[config.mk]
export PLATFORM = asap7
export DESIGN_NAME = gpr_regfile_difftest
export DESIGN_NICKNAME = d
export VERILOG_FILES = /design/src/rtl/npc_pkg.sv /design/src/rtl/gpr_regfile_difftest_snapshot.sv /design/src/rtl/gpr_regfile_difftest.sv
export SDC_FILE = /design/constraint.sdc
export NUM_CORES = 2
export LEC_CHECK = 0
export BUFFER_PORTS_ARGS = -buffer_cell BUFx2_ASAP7_75t_R
export CORE_ASPECT_RATIO = 1.5
export CORE_MARGIN = 1
export CORE_UTILIZATION = 37
export CORNER = BC
export DETAILED_ROUTE_END_ITERATION = 16
export PLACE_DENSITY_LB_ADDON = 0.08
export SYNTH_ARGS = -nofsm -noshare
export SYNTH_HDL_FRONTEND = slang
export SYNTH_SLANG_ARGS = --single-unit
[constraint.sdc]
# times in ps, capacitances in fF
create_clock -name clock -period 470 [get_ports clock]
set_input_delay 23.5 -clock clock [delete_from_list [all_inputs] [get_ports clock]]
set_output_delay 23.5 -clock clock [all_outputs]
set_load 2 [all_outputs]
[src/rtl/npc_pkg.sv]
// npc_pkg: shared GPR file widths and register type
package npc_pkg;
  localparam int XLEN = 32;
  localparam int NREGS = 32;
  localparam int REG_AW = 5;
  localparam int CNT_W = 64;
  typedef logic [XLEN-1:0] gpr_t;
endpackage

[src/rtl/gpr_regfile_difftest_snapshot.sv]
// gpr_snapshot: commit-aligned GPR snapshot, snapshot PC/pulse and retire counter
module gpr_snapshot
  import npc_pkg::*;
(
  input  logic                  clock,
  input  logic                  reset,
  input  logic                  commit_valid,
  input  gpr_t                  commit_pc,
  input  logic [NREGS*XLEN-1:0] nxt,
  output logic [NREGS*XLEN-1:0] s_regs,
  output logic                  snap_valid,
  output gpr_t                  snap_pc,
  output logic [CNT_W-1:0]      commit_cnt
);
  // capture the merged register view only when an instruction retires
  always_ff @(posedge clock) begin
    if (!reset) begin
      s_regs <= '0;
      snap_valid <= 1'b0;
      snap_pc <= '0;
      commit_cnt <= '0;
    end else begin
      snap_valid <= commit_valid;
      if (commit_valid) begin
        s_regs <= nxt;
        snap_pc <= commit_pc;
        commit_cnt <= commit_cnt + CNT_W'(1);
      end
    end
  end
endmodule

[src/rtl/gpr_regfile_difftest.sv]
// gpr_regfile_difftest: 32x32 GPR file with commit snapshot; GPR_WRITE_BYPASS_EN enables write-through reads
module gpr_regfile_difftest
  import npc_pkg::*;
(
  input  logic                  clock,
  input  logic                  reset,
  input  logic [REG_AW-1:0]     rs1_addr,
  output gpr_t                  rs1_data,
  input  logic [REG_AW-1:0]     rs2_addr,
  output gpr_t                  rs2_data,
  input  logic                  wb_en,
  input  logic [REG_AW-1:0]     wb_addr,
  input  gpr_t                  wb_data,
  input  logic                  commit_valid,
  input  gpr_t                  commit_pc,
  output logic [NREGS*XLEN-1:0] s_regs,
  output logic                  snap_valid,
  output gpr_t                  snap_pc,
  output logic [CNT_W-1:0]      commit_cnt
);
  gpr_t regs [NREGS];
  logic [NREGS*XLEN-1:0] cur;
  logic [NREGS*XLEN-1:0] nxt;
  logic wr;
  assign wr = wb_en && wb_addr != '0;
  for (genvar i = 0; i < NREGS; i++) begin : g_vec
    if (i == 0) begin : g_zero
      assign cur[XLEN-1:0] = '0;
      assign nxt[XLEN-1:0] = '0;
    end else begin : g_reg
      assign cur[i*XLEN +: XLEN] = regs[i];
      assign nxt[i*XLEN +: XLEN] = (wr && wb_addr == REG_AW'(i)) ? wb_data : regs[i];
    end
  end
`ifdef GPR_WRITE_BYPASS_EN
  assign rs1_data = nxt[rs1_addr*XLEN +: XLEN];
  assign rs2_data = nxt[rs2_addr*XLEN +: XLEN];
`else
  assign rs1_data = cur[rs1_addr*XLEN +: XLEN];
  assign rs2_data = cur[rs2_addr*XLEN +: XLEN];
`endif
  // architectural write-back; x0 is never written
  always_ff @(posedge clock) begin
    if (!reset) begin
      for (int k = 0; k < NREGS; k++) regs[k] <= '0;
    end else if (wr) begin
      regs[wb_addr] <= wb_data;
    end
  end
  gpr_snapshot u_snap (
    .clock(clock),
    .reset(reset),
    .commit_valid(commit_valid),
    .commit_pc(commit_pc),
    .nxt(nxt),
    .s_regs(s_regs),
    .snap_valid(snap_valid),
    .snap_pc(snap_pc),
    .commit_cnt(commit_cnt)
  );
endmodule

==> results.cfg <==
[outcome]
status = finished, final reports clean

[global_routing]
grt_pass1_wl_mm = 92.74
grt_max_degree = 143
overflow = 0
grt_pass1_vias = 109900
grt_usage_pct = 17.91

[clock_tree]
cts_tree = done
cts_num_sinks = 2081
clk_pin_slew_ps = 20
cts_resized = 0
clockBufferDepth = 3
cts_buffers = 104
clkLatencyLatePin_ps = 108
root_buffer = BUFx16f
h-tree-depth = 3

[power_and_ir_drop]
power_switching_w = 0.004210
power_frac_comb_pct = 15.1
p_total_w = 0.01569
p_leak_nw = 1154
powerDensity_nw_per_um2 = 8986
power.share.switching_pct = 26.84
ir_worst_vdd_mv = 8.947
clkPwrFrac_pct = 39.9
power_frac_seq_pct = 45.1
internal_power_w = 0.01147

[routing]
routed_wirelength_mm = 72.39
antenna_left = 0
routed-wl-m4_mm = 7.760
remaining_drc_errors = 0
vias_per_cell = 8.913
dr.pass1.iters = 5
first_iter_violations = 3526
highest_layer = M7
route.m3.wl_mm = 35.17
num_vias = 133000
wl_m2_mm = 23.40
wl_per_cell_um = 4.850

[placement]
portBuffers = 1235
place.gp.congestion = 0.7249
hpwl_mm = 53.52

[min_path]
min_to = regs[25][10]
min_path_cells = 5
hp-start = wb_data[10]
hp-class = in -> reg

[critical_path]
reg2reg_depth = 5
required_ps = 447
cp-start-kind = input port
path_class = in -> out
reg2reg_slack_ps = 157
end_kind = output port
timing.rr.start = u_snap.commit_cnt[3]
reg2reg_to = u_snap.commit_cnt[62]
crit_path_max_fanout = 64
arrival_ps = 428

[flow_run]
maxCapViolations = 0

[finish]
area_growth_syn_to_layout_pct = 9.165
diodes = 0
final_common_cell = DFFHQNx1
final_layout_size_suffix_gt1_share_pct = 43.59
nFillCells = 21890
finalNetCount = 14030
final_cell_mix = DFFHQNx1, NAND2x1, OA211x2
seqCellArea_um2 = 606.8
multiInputGateArea_um2 = 823.5

[floorplan]
core_um2 = 4300
die-area_um2 = 4594
num_rows = 297
start_util_pct = 37.18
ios = 1268
die_y_um = 82.51
die_w_um = 55.67

[sta]
min_period_ps = 451.0
max_freq_mhz = 2217
slew_violations = 0
clock_skew_ps = 14.75
slew_headroom_pct = 4.605
finalSetupViolCount = 0
worst_pin_slew_ps = 305.3
finalCritPeriodShare_pct = 95.97
hold_violations = 0
setup_tns_ps = 0
rsz0062_at_grt = false

[synth]
seq_area_frac_synth_pct = 37.95
yosys_warnings = 1
syn-cell-area_um2 = 1599
synth.avg_cell_area_um2 = 0.1216
synth.distinct_cells = 32
ys_ff_latch = 2081
syn_inst = 13140
==> registers in the layout (all words and copies together), names as in the netlist <==
register and count:
u_snap.snap_pc 32, u_snap.snap_valid 1, u_snap.s_regs 992, regs 992, u_snap.commit_cnt 64
==> cell families (layout without fill, tap and decap cells) <==
group                     Yosys count  in the layout  synth area share, %
DFF                              2081           2081                37.95
and+or+nand+nor                  3996           3996                22.04
xor gates and xnor gates           32             32               0.3219
AOI/OAI and AO/OA                4067           4067                29.11
buffers and inverters            2967           3824                10.57
other                               1             32             0.002736
==> final cells by class <==
| type | count | area share (%) |
|---|---|---|
| Multi-Input combinational cell | 8095 | 47.18 |
| Tie cell | 32 | 0.08019 |
| Sequential cell | 2081 | 34.77 |
| Tap cell | 893 | 1.492 |
| Clock inverter | 36 | 0.3283 |
| Clock buffer | 157 | 3.177 |
| Timing Repair Buffer | 1981 | 8.833 |
| Inverter | 1650 | 4.146 |
==> power by group through the flow <==
stage,registers (W),logic (W),clock network [W]
floorplan,0.00725,0.00161,0
finish,0.00707,0.00236,0.00625
detailed placement,0.00730,0.00221,0
global placement,0.00730,0.00221,0
global route,0.00707,0.00242,0.00644
CTS,0.00708,0.00232,0.00629
==> metrics by stage <==
step / hold slack, ps / utilization (%) / cells / worst slack [ps] / cell area [um2]
after floorplan: 34.21 / - / 13180 / 238.6 / 1600
after global placement: 41.86 / 38.39 / 14280 / 58.72 / 1651
after detailed placement: 41.22 / 38.39 / 14280 / 58.80 / 1651
after CTS: 0.06153 / 40.58 / 14920 / 61.61 / 1745
after global routing: 18.86 / 40.59 / 14930 / 16.04 / 1745
final: 23.58 / 40.59 / 14930 / 18.96 / 1745
==> worst max path at each step <==
stage	endpoint	cells after the start	from	slack, ps
2_1_floorplan	u_snap.commit_cnt[62]	6	u_snap.commit_cnt[9]	239
3_3_place_gp	rs1_data[12]	8	rs1_addr[1]	59
3_5_place_dp	rs1_data[3]	8	rs1_addr[1]	59
4_1_cts	rs1_data[3]	8	rs1_addr[1]	62
5_1_grt	rs1_data[12]	8	rs1_addr[1]	16
6_report	rs1_data[3]	8	rs1_addr[1]	19
==> metal layers <==
metal,up-vias,global-route usage [%]
M7,-,0.5289
M6,34,0.09543
M5,61,8.593
M4,1762,6.495
M3,10310,37.22
M2,75570,34.85
M1,45280,-
==> Yosys cell counts <==
cell type	count	share of area [%]
AND2x2	940	5.1
AND3x1	219	1.2
AND4x1	2	0.013
AND5x1	2	0.015
AO21x1	802	4.4
AO31x2	1	0.015
AOI211x1	224	2.5
AOI21x1	3	0.022
AOI221x1	64	0.82
BUFx2	1260	5.7
BUFx3	56	0.31
BUFx4f	1	0.0073
DFFHQNx1	2081	38
INVx1	1649	4.5
INVx2	1	0.0036
NAND2x1	2062	11
NAND3x1	1	0.010
NOR2x1	362	2.0
NOR3x1	8	0.080
OA211x2	1762	13
OA21x2	932	5.9
OA221x2	64	0.93
OA33x2	64	0.58
OAI21x1	151	1.1
OR2x2	112	0.61
OR3x1	181	0.99
OR3x2	1	0.0064
OR4x1	73	0.47
OR5x1	33	0.24
TIELOx1	1	0.0027
XNOR2x1	1	0.011
XNOR2x2	31	0.31
==> worst max-delay path, cell delays in order <==
cell	delay, ps
BUFx3	21
INVx2	72
AND2x2	57
BUFx6f	32
OA211x2	52
OA33x2	38
AO21x1	24
BUFx2	20
==> timing repair <==
action	in CTS	in global routing
setup buffers	0	0
hold buffers	451	0
endpoints found under the hold margin	1344	0
Note: power is estimated with default switching activity, not from simulation.
